**src/rtl/rca_bist_ctrl.sv**
```systemverilog
// Exhaustive self-test sequencer for an N-bit ripple-carry adder; each vector takes SETTLE+2 cycles.
// No backpressure: start is ignored while busy, abort drops back to idle keeping results for debug.
module rca_bist_ctrl #(
    parameter int N      = 4,
    parameter int SETTLE = 1,
    parameter int ERR_W  = 16
) (
    input  logic               clk,
    input  logic               rst,
    input  logic               start,
    input  logic               abort,
    output logic [N-1:0]       a_out,
    output logic [N-1:0]       b_out,
    output logic               cin_out,
    input  logic [N-1:0]       sum_in,
    input  logic               cout_in,
    output logic               busy,
    output logic               done,
    output logic               pass,
    output logic [ERR_W-1:0]   err_count,
    output logic               first_err_valid,
    output logic [2*N:0]       first_err_vec
);
    localparam int VW = 2*N+1;
    localparam logic [3:0] SETTLE_V = 4'(SETTLE);

    typedef enum logic [1:0] {S_IDLE, S_SETTLE, S_CHECK, S_DONE} state_t;

    state_t           state, state_nxt;
    logic [VW-1:0]    idx;
    logic [VW-1:0]    idx_inc;
    logic [3:0]       settle_cnt;
    logic [N:0]       expected;
    logic             mismatch;
    logic             last;
    logic [ERR_W-1:0] err_nxt;

    always_comb begin
        expected = {1'b0, a_out} + {1'b0, b_out} + {{N{1'b0}}, cin_out};
        mismatch = ({cout_in, sum_in} != expected);
        last     = (idx == {VW{1'b1}});
        idx_inc  = idx + 1'b1;
        // pass must see the last vector's result, so it is judged on the post-update count
        err_nxt  = (mismatch && err_count != {ERR_W{1'b1}}) ? err_count + 1'b1 : err_count;
    end

    always_comb begin
        state_nxt = state;
        case (state)
            S_IDLE, S_DONE: if (start) state_nxt = S_SETTLE;
            S_SETTLE: begin
                if (abort)                state_nxt = S_IDLE;
                else if (settle_cnt == 0) state_nxt = S_CHECK;
            end
            S_CHECK: begin
                if (abort)     state_nxt = S_IDLE;
                else if (last) state_nxt = S_DONE;
                else           state_nxt = S_SETTLE;
            end
            default: state_nxt = S_IDLE;
        endcase
    end

    always_ff @(posedge clk or posedge rst) begin
        if (rst) state <= S_IDLE;
        else     state <= state_nxt;
    end

    always_ff @(posedge clk or posedge rst) begin
        if (rst) begin
            idx             <= '0;
            settle_cnt      <= '0;
            a_out           <= '0;
            b_out           <= '0;
            cin_out         <= 1'b0;
            busy            <= 1'b0;
            done            <= 1'b0;
            pass            <= 1'b0;
            err_count       <= '0;
            first_err_valid <= 1'b0;
            first_err_vec   <= '0;
        end else begin
            case (state)
                S_IDLE, S_DONE: begin
                    if (start) begin
                        idx                      <= '0;
                        {a_out, b_out, cin_out}  <= '0;
                        settle_cnt               <= SETTLE_V;
                        err_count                <= '0;
                        first_err_valid          <= 1'b0;
                        first_err_vec            <= '0;
                        done                     <= 1'b0;
                        pass                     <= 1'b0;
                        busy                     <= 1'b1;
                    end
                end
                S_SETTLE: begin
                    if (abort)                 busy       <= 1'b0;
                    else if (settle_cnt != 0)  settle_cnt <= settle_cnt - 1'b1;
                end
                S_CHECK: begin
                    if (abort) begin
                        busy <= 1'b0;
                    end else begin
                        err_count <= err_nxt;
                        if (mismatch && !first_err_valid) begin
                            first_err_valid <= 1'b1;
                            first_err_vec   <= idx;
                        end
                        if (last) begin
                            busy <= 1'b0;
                            done <= 1'b1;
                            pass <= (err_nxt == '0);
                        end else begin
                            idx                     <= idx_inc;
                            {a_out, b_out, cin_out} <= idx_inc;
                            settle_cnt              <= SETTLE_V;
                        end
                    end
                end
                default: busy <= 1'b0;
            endcase
        end
    end
endmodule

```
**config.mk**
```make
export PLATFORM = asap7
export DESIGN_NAME = rca_bist_ctrl
export DESIGN_NICKNAME = d
export VERILOG_FILES = /design/src/rtl/rca_bist_ctrl.sv
export SDC_FILE = /design/constraint.sdc
export NUM_CORES = 1
export LEC_CHECK = 0
export BUFFER_PORTS_ARGS = -buffer_cell BUFx2_ASAP7_75t_R
export CAP_MARGIN = 25
export CORE_MARGIN = 0.75
export CORE_UTILIZATION = 52
export CORNER = TC
export DETAILED_ROUTE_END_ITERATION = 10
export PLACE_DENSITY_LB_ADDON = 0.3
export SYNTH_ARGS = -nofsm -noshare
export SYNTH_HDL_FRONTEND = slang
export SYNTH_SLANG_ARGS = --single-unit
```
**constraint.sdc**
```tcl
# times in ps, capacitances in fF
create_clock -name clk -period 430 [get_ports clk]
set_input_delay 64.5 -clock clk [delete_from_list [all_inputs] [get_ports clk]]
set_output_delay 64.5 -clock clk [all_outputs]
set_load 3 [all_outputs]
```
# Word level (Yosys, flattened, before mapping)
# Index checks and enable logic that the tools add are counted.
# word_totals
register_bits	53
out_inout_bits	38
# op_classes
addsub	5
eq_ne	16
muxes	48
n_reduce_logical	16
# op_table
operator	count
$mux W16	3
$mux W9	5
$mux W4	10
$pmux W9 S2	2
$pmux W16 S2	1
$add A16 B1 Y16 const B	1
$logic_not A16 Y1	1
$ne A16 B16 Y1 const B	1
$ne A2 B2 Y1 const B	8
$pmux W4 S2	2
$mux W1	13
$pmux W4 S3	1
$reduce_and A4 Y1	3
$mux W2	5
$add A9 B1 Y9 const B	1
$eq A9 B9 Y1 const B	1
$pmux W1 S2	4
$ne A3 B3 Y1 const B	2
$pmux W2 S3	1
$reduce_and A3 Y1	2
$add A4 B4 Y5	1
$add A5 B1 Y5	1
$ne A5 B5 Y1	1
$reduce_and A5 Y1	1
12 further kinds	14

# Logic depth before layout (Yosys ltp)
# Gate-level depths: netlist of run 1.
# logic_depth
depth_word	9
ltp_mapped	12

# Worst setup path before layout of run 1
# OpenSTA, ideal clock, no wires.
# synth_path
path_type	register to register
start	register cin_out
end	register pass
setup_ps	24.3
arrival_time_ps	468.3
path_slack_ps	-62.6
stages_incl_launch_ff	13
n_path_buf	1
synth_period_minus_slack_ps	492.6
cell_sequence	DFFASRHQNx1 > INVx1 > FAx1 > FAx1 > XOR2x2 > XNOR2x1 > OR3x1 > OR4x1 > BUFx3 > AND3x1 > XNOR2x2 > OR5x1 > OAI21x1
# synth_via
elab_chain_len	8
# synth_lines
element	line_no	source
start, declared	14	output logic cin_out,
start signal, assigned	116	{a_out, b_out, cin_out} <= idx_inc;
$add A5 B1 Y5	39	expected = {1'b0, a_out} + {1'b0, b_out} + {{N{1'b0}}, cin_out};
$ne A5 B5 Y1	40	mismatch = ({cout_in, sum_in} != expected);
$logic_and A1 B1 Y1	44	err_nxt = (mismatch && err_count != {ERR_W{1'b1}}) ? err_count + 1'b1 : err_count;
$mux W16	44	
$logic_not A16 Y1	113	pass <= (err_nxt == '0);
$mux W1	110	if (last) begin
$mux W1	102	if (abort) begin
$pmux W1 S2	83	case (state)
end signal, assigned	113	
end, declared	19	output logic pass,
# Every way passes these cells. The select of a mux whose other input is x is not followed.
# A chain may end at the register's enable or synchronous reset.

# Final worst setup path of run 1
# Ends and elaborated chain as after synthesis.

==> results of run 1 <==
## state kept, by name, summed over array words and instances (netlist names)
register         cells
err_count           16
first_err_vec        9
a_out                4
settle_cnt           4
b_out                3
state                2
busy                 1
cin_out              1
done                 1
first_err_valid      1
idx                  1
pass                 1
## path summary, 6_finish.rpt
path,startpoint,endpoint,depth (start not counted)
max,cin_out,pass,10
min,start,busy,2
max reg2reg,cin_out,pass,10
min reg2reg,first_err_vec[7],first_err_vec[7],1
max in group asynchronous,rst,err_count[11],2
min in group asynchronous,rst,first_err_vec[8],2
## metal layers
metal | GRT usage, % | share of wire [%] | vias to the layer above
M7 | 0 | 0 | -
M6 | 0 | 0 | 0
M5 | 2.489 | 3.0 | 0
M4 | 2.389 | 9.2 | 33
M3 | 18.96 | 50 | 202
M2 | 21.98 | 37 | 1756
M1 | - | - | 1233
## cell type report
class,count,area (sq um)
Clock buffer,5,0.3645
Clock inverter,3,0.2770
Fill cell,426,24.98
Inverter,50,2.260
Multi-Input combinational cell,202,22.25
Sequential cell,44,16.68
Tap cell,64,1.866
Tie cell,44,1.925
Timing Repair Buffer,79,6.386
## cell usage in the layout (no fill, tap or decap), drive strengths merged, types with 4 or more instances in the layout
master,instances
OR5,4
OAI22,9
XNOR2,11
AO21,25
INV,53
AND2,11
OR3,19
BUF,84
AND4,5
AO32,6
AOI21,11
OR2,11
OA21,12
AND3,11
TIEHI,44
NAND2,17
OA211,4
NOR2,9
OR4,7
OAI21,16
DFFASRHQN,44
## repair_timing
item / 4_1_cts / 5_1_grt
cloned: 0 / 2
setup buffers: 3 / 1
hold buffers: 0 / 0
resized for setup: 2 / 10
setup endpoints to repair: 18 / 19
pin swaps: 5 / 4
## worst max-delay path: stages, from the launching register on
cell         delay (ps)
DFFASRHQNx1          73
INVx2                18
FAx1                 32
FAx1                 63
XOR2x2               35
OR3x1                29
OR4x1                52
AND3x4               35
XNOR2x2              25
OR5x1                43
OAI21x1              13
## synth_stat cells, types with 2 or more instances
| master | number | area, sq um |
|---|---|---|
| INVx1 | 49 | 2.143 |
| DFFASRHQNx1 | 44 | 16.68 |
| AO21x1 | 25 | 2.187 |
| OR3x1 | 19 | 1.662 |
| NAND2x1 | 16 | 1.400 |
| OAI21x1 | 16 | 1.866 |
| OA21x2 | 12 | 1.225 |
| AOI21x1 | 11 | 1.283 |
| AND2x2 | 10 | 0.8748 |
| AND3x1 | 10 | 0.8748 |
| OR2x2 | 10 | 0.8748 |
| NOR2x1 | 9 | 0.7873 |
| OAI22x1 | 9 | 1.312 |
| BUFx2 | 7 | 0.5103 |
| OR4x1 | 7 | 0.7144 |
| XNOR2x2 | 7 | 1.123 |
| AO32x1 | 6 | 0.6998 |
| AND4x1 | 5 | 0.5103 |
| BUFx3 | 4 | 0.3499 |
| OA211x2 | 4 | 0.4666 |
| OR5x1 | 4 | 0.4666 |
| XNOR2x1 | 4 | 0.6998 |
| XOR2x2 | 3 | 0.4811 |
| AND5x1 | 2 | 0.2333 |
| BUFx4f | 2 | 0.2333 |
| BUFx6f | 2 | 0.2916 |
| FAx1 | 2 | 0.4082 |
| MAJx3 | 2 | 0.2916 |
## power breakdown
part / switching [mW] / leakage [nW] / total (mW) / internal (mW)
sequential: 0.0239 / 6.45 / 0.129 / 0.105
clock: 0.0434 / 0.674 / 0.0591 / 0.0158
combinational: 0.143 / 35.7 / 0.269 / 0.125
## cell families (layout without fill, tap and decap cells)
group / after synthesis / after routing / synth area share (%)
buf+inv: 65 / 137 / 8.592
simple gates: 95 / 97 / 21.10
flops: 44 / 44 / 39.96
other cells: 1 / 44 / 0.1048
xor+xnor: 14 / 14 / 5.519
compound gates: 86 / 86 / 22.74
fa+ha+maj: 5 / 5 / 1.991
## per-stage QoR
step,utilization (%),TNS [ps]
2_1_floorplan,-,-253.8
3_3_place_gp,65.34,-24.21
3_5_place_dp,65.34,-105.4
4_1_cts,66.70,-9.930
5_1_grt,67.56,-88.11
6_report,67.56,-8.229
==> key figures, run 1 <==
Clock tree
  • H-tree lvl count: 2
  • CTS root buf: BUFx2
  • CTS max path bufs: 2
  • Clock slew seen by the registers of the worst setup and hold paths: 47 ps
  • CTS tree: built
  • Number of CTS-inserted buffers: 5
  • Number of clock sinks: 44
  • Later-pin clock latency in the skew report: 59 ps

Die
  • Chip Height: 10.46 um
  • Core Area: a little under 80 sq um
  • Ports: between 40 and 50
  • Die footprint: 109.4 sq um
  • Row cnt: 32
  • Starting Density: 54.22%
  • Die Wd: 10.46 um

Place
  • Hpwl dp: 634.3 um
  • Port buffer count: 46
  • GP Congestion: ~0.59
  • Post-Place Cell Area: 50.30 sq um
  • Cells after DPL: 477
  • Place WS: -13.30 ps

Timing
  • Final hold slack: roughly 40 ps
  • Clock period minus worst slack: between 400 and 500 ps
  • Slew @ Worst Pin: 195.1 ps
  • Max Slew Vio Count: 0
  • Fin Clk Skew: 7.719 ps
  • Rel. slew slack: 39.04%
  • Final setup violation count: 2
  • Setup WS post-layout: -7.601 ps
  • Final Hold Fails: 0
  • RSZ-0062 raised after global routing: true
  • FMAX: ~2300 MHz
  • Period utilization: 101.8%

Finish
  • Post-route cell area: roughly 52 sq um
  • Finished Layout Cells: 491
  • # nets final: roughly 440
  • Share of cells above drive strength 1: 36.07%
  • Area grow syn2layout: 24.59%
  • # diodes: 0

Drt
  • Post-route antenna net violation count: 0
  • Drt drc: 0
  • WL M4: 77 um
  • M3 routed WL: between 400 and 500 um
  • Initial DRC Count: 59
  • Via density: 6.566
  • Routed wire per std cell: 1.711 um
  • Via count: 3224
  • Routed wire length: 840 um
  • DRT Pass-1 Iters: 3
  • M2 wire length: 313 um

Setup path
  • CP Capture Type: flop
  • Worst setup path category: reg -> reg
  • CP max FO: 5
  • R2r setup slk: -8 ps
  • Crit start category: flop
  • Worst EP arrival: 478 ps
  • CP required: 470 ps

Power and ir drop
  • Leakage: ~43 nW
  • Total power: 0.4568 mW
  • Power Density: between 8000 and 9000 nW/um^2
  • Peak supply drop: 0.002725 V

Synth
  • Sequential share of the synthesized area: 39.96%
  • #FFs+latches synth: 44
  • Ys async rst share: 100.0%
  • Post-synth cell types: 37
  • Ys flop type: DFFASRHQNx1
  • Cell count after synthesis: 310
  • Yosys warns: 1
  • Syn Std Cell Area: between 40 and 50 sq um
  • Avg Inst Size Synth: 0.1347 sq um

Job
  • # Max-Cap Violations: 0

GRT
  • Vias in the first global route: 3027
  • GRT Total Usage: around a tenth
  • Total gr overflow: 0
  • Largest net degree at the start of global routing: 45
  • First-pass GRT wire length: 1360 um

Outcome
  • Failing checks: negative setup slack
  • Status: complete, but fails checks

Worst hold path
  • Min-Delay Path Class: in -> reg
Power figures use the tool's default switching activity.
==> run 2: changes to the inputs <==
- CORE_ASPECT_RATIO: not set -> 0.8
==> run 2 against run 1 <==
The run still ends with negative setup slack unresolved. Total power up 1.6%. Largest power group unchanged. Sequential share of layout area up 0.18 points. Critical path type unchanged. Sequential power about the same. Non-clock buffer count down 2.
==> key figures, run 2 (synthesis gave the netlist of run 1 again) <==
Outcome
  • Status: complete, but fails checks (unchanged)
  • Failing checks: negative setup slack (unchanged)

Clock tree
  • CTS tree: built (unchanged)
  • Number of CTS-inserted buffers: 5 (unchanged)
  • Later-pin clock latency in the skew report: 56 ps (was 59 ps)
  • Clock slew seen by the registers of the worst setup and hold paths: 43 ps (was 47 ps)
  • CTS root buf: BUFx2 (unchanged)
  • H-tree lvl count: 2 (unchanged)
  • Post-CTS Hold Buffers: 0 (unchanged)
  • Number of clock sinks: 44 (unchanged)
  • CTS max path bufs: 2 (unchanged)

Drt
  • Via density: 6.851 (was 6.566)
  • Drt drc: 0 (unchanged)
  • DRT Pass-1 Iters: 4 (was 3)
  • Routed wire length: 870 um (was 840 um)
  • Post-route antenna net violation count: 0 (unchanged)
  • Via count: 3309 (was 3224)
  • Initial DRC Count: 88 (was 59)
  • M3 routed WL: 412 um (was 422 um)
  • DR top layer: M5 (unchanged)
  • M2 wire length: 332 um (was 313 um)
  • Routed wire per std cell: 1.801 um (was 1.711 um)
  • WL M4: 101 um (was 77 um)

Finish
  • Biggest register: err_count (unchanged)
  • # nets final: 435 (was 437)
  • Finished Layout Cells: 483 (was 491)
  • Share of cells above drive strength 1: 35.53% (was 36.07%)
  • Register area: 16.68 sq um (unchanged)
  • Commonest non-fill, non-tap cell in the layout: BUFx2 (unchanged)
  • # diodes: 0 (unchanged)
  • Commonest non-fill, non-tap cells in the layout: BUFx2, INVx1, DFFASRHQNx1, TIEHIx1, BUFx3 (unchanged)
  • Largest register FFs: 16 (unchanged)
  • Largest registers: err_count (16), first_err_vec (9) (unchanged)
  • Area grow syn2layout: 23.89% (was 24.59%)
  • Post-route cell area: 51.72 sq um (was 52.01 sq um)
  • Multi-input gate area: 22.25 sq um (unchanged)
  • Util after Layout: 66.11% (was 67.56%)
  • Fillcell total: 413 (was 426)

Timing
  • Setup WS post-layout: -10.59 ps (was -7.601 ps)
  • RSZ-0062 raised after global routing: true (unchanged)
  • FMAX: 2270 MHz (was 2285 MHz)
  • Setup TNS: -10.59 ps (was -8.229 ps)
  • Max Slew Vio Count: 0 (unchanged)
  • Clock period minus worst slack: 440.6 ps (was 437.6 ps)
  • Final Hold Fails: 0 (unchanged)
  • Rel. slew slack: 56.80% (was 39.04%)
  • Slew @ Worst Pin: 138.3 ps (was 195.1 ps)
  • Fin Clk Skew: 5.265 ps (was 7.719 ps)
  • Final setup violation count: 1 (was 2)
  • Final hold slack: 39.11 ps (was 40.18 ps)
  • Period utilization: 102.5% (was 101.8%)

Die
  • Die footprint: 109.6 sq um (was 109.4 sq um)
  • Chip Height: 9.514 um (was 10.46 um)
  • Row cnt: 29 (was 32)
  • Ports: 47 (unchanged)
  • Core Area: 78.22 sq um (was 76.98 sq um)
  • Die Wd: 11.52 um (was 10.46 um)
  • Starting Density: 53.36% (was 54.22%)

Setup path
  • CP required: 468 ps (was 470 ps)
  • Most Frequent Cell on Critical Path: FAx1 (unchanged)
  • Crit-path max cell delay: 72 ps (was 73 ps)
  • Worst setup path category: reg -> reg (unchanged)
  • CP Capture Type: flop (unchanged)
  • Crit start category: flop (unchanged)
  • Crit-path cells: INVx2, FAx1, FAx1, XOR2x2, XNOR2x1, OR3x1, OR4x1, AND3x4, AO21x1, OR5x1, OAI21x1 (was INVx2, FAx1, FAx1, XOR2x2, OR3x1, OR4x1, AND3x4, XNOR2x2, OR5x1, OAI21x1)
  • Critical path's slowest cell: DFFASRHQNx1 (unchanged)
  • Top delay family on crit path: simple AND/OR/NAND/NOR gates (unchanged)
  • Worst EP arrival: 479 ps (was 478 ps)
  • CP max FO: 5 (unchanged)
  • Buffers & Inverters on Critical Path: 1 (unchanged)

Place
  • GP Congestion: 0.5596 (was 0.5864)
  • Hpwl dp: 641.4 um (was 634.3 um)
  • Place WS: -12.28 ps (was -13.30 ps)
  • Port buffer count: 46 (unchanged)
  • Post-Place Cell Area: 49.88 sq um (was 50.30 sq um)
  • Cells after DPL: 469 (was 477)

Power and ir drop
  • Peak supply drop: 0.003014 V (was 0.002725 V)
  • Total power: 0.4640 mW (was 0.4568 mW)
  • Power Density: 8973 nW/um^2 (was 8783 nW/um^2)
  • Leakage: 42.38 nW (was 42.81 nW)

GRT
  • Vias in the first global route: 2986 (was 3027)
  • Largest net degree at the start of global routing: 45 (unchanged)
  • First-pass GRT wire length: 1386 um (was 1360 um)
  • Total gr overflow: 0 (unchanged)
  • GRT Total Usage: 9.770% (was 9.409%)

Worst hold path
  • Min-Delay Path Class: in -> reg (unchanged)

Job
  • # Max-Cap Violations: 0 (unchanged)
run 2: cell count changes in the layout (fill, tap and decap cells not counted), sizes merged:
cell  delta
BUF      -1
INV      -1
run 2: what timing repair did:
item	4_1_cts	5_1_grt
gates cloned	1	1
endpoints found under the setup margin	13	22
resized for setup	3	10
pin swaps	3	7
setup buffers	2	3
run 2: worst paths after layout:
| kind | from | end | slack (ps) | depth (start not counted) |
|---|---|---|---|---|
| setup reg to reg | b_out[0] | pass | -11 | 11 |
| hold / removal | start | busy | 39 | 2 |
| setup / recovery | b_out[0] | pass | -11 | 11 |
| max in group asynchronous | rst | err_count[11] | 347 | 3 |
| hold reg to reg | first_err_vec[4] | first_err_vec[4] | 54 | 1 |
| min in group asynchronous | rst | first_err_vec[8] | 44 | 3 |
run 2: where the power goes:
group          leakage, nW  internal [mW]  total [mW]  switching [mW]
Combinational         35.1          0.126       0.271           0.145
Sequential            6.45          0.105       0.129          0.0238
Clock                0.784         0.0222      0.0641          0.0419
Total                 42.4          0.253       0.464           0.211
run 2: layout make-up:
class,instances,share of cell area (%)
clock inverters,2,0.3383
tie cells,44,3.721
multi-input cells,202,43.02
clock buffers,6,1.043
flip-flops and latches,44,32.25
inverters,50,4.342
well taps,58,3.270
repair buffers,77,12.01
run 2: metal layers:
| layer | track usage, % | vias to the layer above |
|---|---|---|
| M7 | 0 | - |
| M2 | 24.43 | 1806 |
| M1 | - | 1230 |
| M6 | 0 | 0 |
| M3 | 18.66 | 240 |
| M5 | 2.279 | 0 |
| M4 | 2.422 | 33 |
run 2: worst register-to-register path: cells and delay by family, from the launching register on:
| kind | cells | stage delay [ps] |
|---|---|---|
| adders and majority gates | 2 | 70 |
| DFF | 1 | 72 |
| AOI/OAI and AO/OA | 2 | 36 |
| buffers and inverters | 1 | 18 |
| xor gates and xnor gates | 2 | 59 |
| and+or+nand+nor | 4 | 168 |
==> run 3: changes to the inputs <==
- REMOVE_ABC_BUFFERS: not set -> 1
==> run 3 against run 2 <==
The run still ends with negative setup slack unresolved. Wire length shrank 1.8%. Clock power is essentially flat. Die area is the same. Critical path depth grew 1. Sequential cell count is the same. Sequential share of layout area grew 0.30 points. First-iteration DRC count grew 3.4%.
==> key figures, run 3 (synthesis gave the netlist of run 1 again) <==
Outcome
  • Status: complete, but fails checks (unchanged)
  • Failing checks: negative setup slack (unchanged)

Timing
  • Period utilization: 101.7% (was 102.5%)
  • Rel. slew slack: 39.36% (was 56.80%)
  • RSZ-0062 raised after global routing: true (unchanged)
  • Fin Clk Skew: 7.440 ps (was 5.265 ps)
  • Setup WS post-layout: -7.491 ps (was -10.59 ps)
  • Slew @ Worst Pin: 194.0 ps (was 138.3 ps)
  • FMAX: 2286 MHz (was 2270 MHz)
  • Clock period minus worst slack: 437.5 ps (was 440.6 ps)
  • Final hold slack: 39.08 ps (was 39.11 ps)
  • Max Slew Vio Count: 0 (unchanged)
  • Final setup violation count: 1 (unchanged)
  • Final Hold Fails: 0 (unchanged)

Finish
  • Commonest non-fill, non-tap cell in the layout: BUFx2 (unchanged)
  • Share of cells above drive strength 1: 34.43% (was 35.53%)
  • Area grow syn2layout: 22.74% (was 23.89%)
  • Util after Layout: 65.50% (was 66.11%)
  • Fillcell total: 423 (was 413)
  • Largest registers: err_count (16), first_err_vec (9) (unchanged)
  • Commonest non-fill, non-tap cells in the layout: BUFx2, INVx1, DFFASRHQNx1, TIEHIx1, BUFx3 (unchanged)
  • # diodes: 0 (unchanged)
  • Largest register FFs: 16 (unchanged)
  • Biggest register: err_count (unchanged)
  • # nets final: 434 (was 435)

Power and ir drop
  • Total power: 0.4551 mW (was 0.4640 mW)
  • Power Density: 8883 nW/um^2 (was 8973 nW/um^2)
  • Fraction of power spent switching nets: 44.55% (was 45.37%)
  • Clock share of power: 14.1% (was 13.8%)
  • Sw Pwr: 0.2027 mW (was 0.2105 mW)
  • Leakage: 41.83 nW (was 42.38 nW)
  • Pint: 0.2524 mW (was 0.2535 mW)
  • Sequential share of power: 28.4% (was 27.7%)
  • Comb pwr share: 57.5% (was 58.5%)
  • Peak supply drop: 0.002452 V (was 0.003014 V)

Setup path
  • Worst EP arrival: 476 ps (was 479 ps)
  • R2r setup slk: -7 ps (was -11 ps)
  • Critical path origin: b_out[0] (unchanged)
  • CP Depth: 12 (was 11)
  • Crit-path cells: INVx2, FAx1, BUFx3, BUFx3, MAJx2, MAJx3, XOR2x2, AND4x2, OR2x2, XNOR2x2, OR4x1, OAI21x1 (was INVx2, FAx1, FAx1, XOR2x2, XNOR2x1, OR3x1, OR4x1, AND3x4, AO21x1, OR5x1, OAI21x1)
  • CP Capture Type: flop (unchanged)
  • R2R depth: 12 (was 11)
  • Critical path's slowest cell: DFFASRHQNx1 (unchanged)
  • Crit-path max cell delay: 72 ps (about the same)
  • Reg2reg end: pass (unchanged)
  • Reg2reg start: b_out[0] (unchanged)
  • Buffers & Inverters on Critical Path: 3 (was 1)
  • CP max FO: 5 (unchanged)
  • Crit start category: flop (unchanged)
  • Worst setup path category: reg -> reg (unchanged)
  • CP required: 469 ps (was 468 ps)
  • Top delay family on crit path: simple AND/OR/NAND/NOR gates (unchanged)
  • Most Frequent Cell on Critical Path: BUFx3 (was FAx1)
  • Worst setup endpoint: pass (unchanged)

GRT
  • GRT Total Usage: 9.734% (was 9.770%)
  • First-pass GRT wire length: 1388 um (was 1386 um)
  • Largest net degree at the start of global routing: 45 (unchanged)
  • Total gr overflow: 0 (unchanged)
  • Vias in the first global route: 2943 (was 2986)

Drt
  • Post-route antenna net violation count: 0 (unchanged)
  • Routed wire per std cell: 1.772 um (was 1.801 um)
  • WL M4: 100 um (was 101 um)
  • Via count: 3349 (was 3309)
  • DRT Pass-1 Iters: 4 (unchanged)
  • M2 wire length: 334 um (was 332 um)
  • Via density: 6.948 (was 6.851)
  • M3 routed WL: 398 um (was 412 um)
  • Initial DRC Count: 91 (was 88)
  • Drt drc: 0 (unchanged)
  • Routed wire length: 854 um (was 870 um)

Die
  • Chip Height: 9.514 um (unchanged)
  • Ports: 47 (unchanged)
  • Starting Density: 53.36% (unchanged)
  • Core Area: 78.22 sq um (unchanged)
  • Row cnt: 29 (unchanged)
  • Die footprint: 109.6 sq um (unchanged)
  • Die Wd: 11.52 um (unchanged)

Worst hold path
  • Min-Delay Path Class: in -> reg (unchanged)

Clock tree
  • CTS tree: built (unchanged)
  • CTS root buf: BUFx2 (unchanged)
  • Later-pin clock latency in the skew report: 56 ps (about the same)
  • Number of CTS-inserted buffers: 5 (unchanged)
  • H-tree lvl count: 2 (unchanged)
  • CTS max path bufs: 2 (unchanged)
  • Clock slew seen by the registers of the worst setup and hold paths: 42 ps (was 43 ps)
  • Number of clock sinks: 44 (unchanged)
  • Post-CTS Hold Buffers: 0 (unchanged)

Place
  • Hpwl dp: 668.4 um (was 641.4 um)
  • Port buffer count: 46 (unchanged)
  • GP Congestion: 0.5926 (was 0.5596)

Job
  • # Max-Cap Violations: 0 (unchanged)
==> run 3: final cells by class <==
type                       instances  area, sq um  area share (%)
inverter                          50        2.245           4.382
multi-input combinational        201        21.86           42.66
tie                               44        1.925           3.756
clock buffer                       7       0.6415           1.252
tap                               58        1.691           3.301
timing repair buffer              77        6.124           11.95
clock inverter                     1      0.07290          0.1423
sequential                        44        16.68           32.56
==> run 3: worst reg2reg max path, stage delays in order (launching register included) <==
cell	delay, ps
DFFASRHQNx1	72
INVx2	17
FAx1	29
BUFx3	27
BUFx3	17
MAJx2	27
MAJx3	35
XOR2x2	35
AND4x2	43
OR2x2	29
XNOR2x2	35
OR4x1	39
OAI21x1	14
==> run 3: through the flow <==
step | instance area (sq um) | cells | setup WS (ps) | setup TNS, ps
4_1_cts | 50.83 | 480 | -5.599 | -5.599
3_3_place_gp | 49.81 | 470 | -3.120 | -26.26
3_5_place_dp | 49.81 | 470 | -12.59 | -118.2
5_1_grt | 51.23 | 482 | -21.07 | -147.5
6_report | 51.23 | 482 | -7.491 | -7.491
2_1_floorplan | 42.24 | 338 | -68.21 | -619.0
==> run 3: routing by layer <==
layer  share of wire, %  global-route usage, %
M7                    0                      0
M6                    0                      0
M5                  2.5                  2.083
M4                   12                  2.675
M3                   47                  18.03
M2                   39                  24.86
==> run 3: worst min path at each step <==
stage | slack [ps] | cells after the start | startpoint | endpoint
final | 39 | 2 | start | busy
after global routing | 36 | 2 | start | busy
after CTS | 39 | 2 | start | busy
after detailed placement | 57 | 1 | first_err_vec[5] | first_err_vec[5]
after global placement | 57 | 1 | first_err_vec[7] | first_err_vec[7]
after floorplan | 56 | 1 | first_err_vec[0] | first_err_vec[0]
==> run 3: what timing repair did <==
action                                  4_1_cts  5_1_grt
cloned                                        0        1
setup buffers                                 2        1
pin swaps                                     8        8
endpoints found under the setup margin       13       19
resized for setup                             4        5
==> run 3: power groups by stage <==
stage	registers, mW	clock network (mW)	logic (mW)
3_5_place_dp	0.132	0	0.249
2_1_floorplan	0.136	0	0.186
4_1_cts	0.129	0.0647	0.253
6_report	0.129	0.0640	0.262
3_3_place_gp	0.132	0	0.246
5_1_grt	0.131	0.0687	0.273
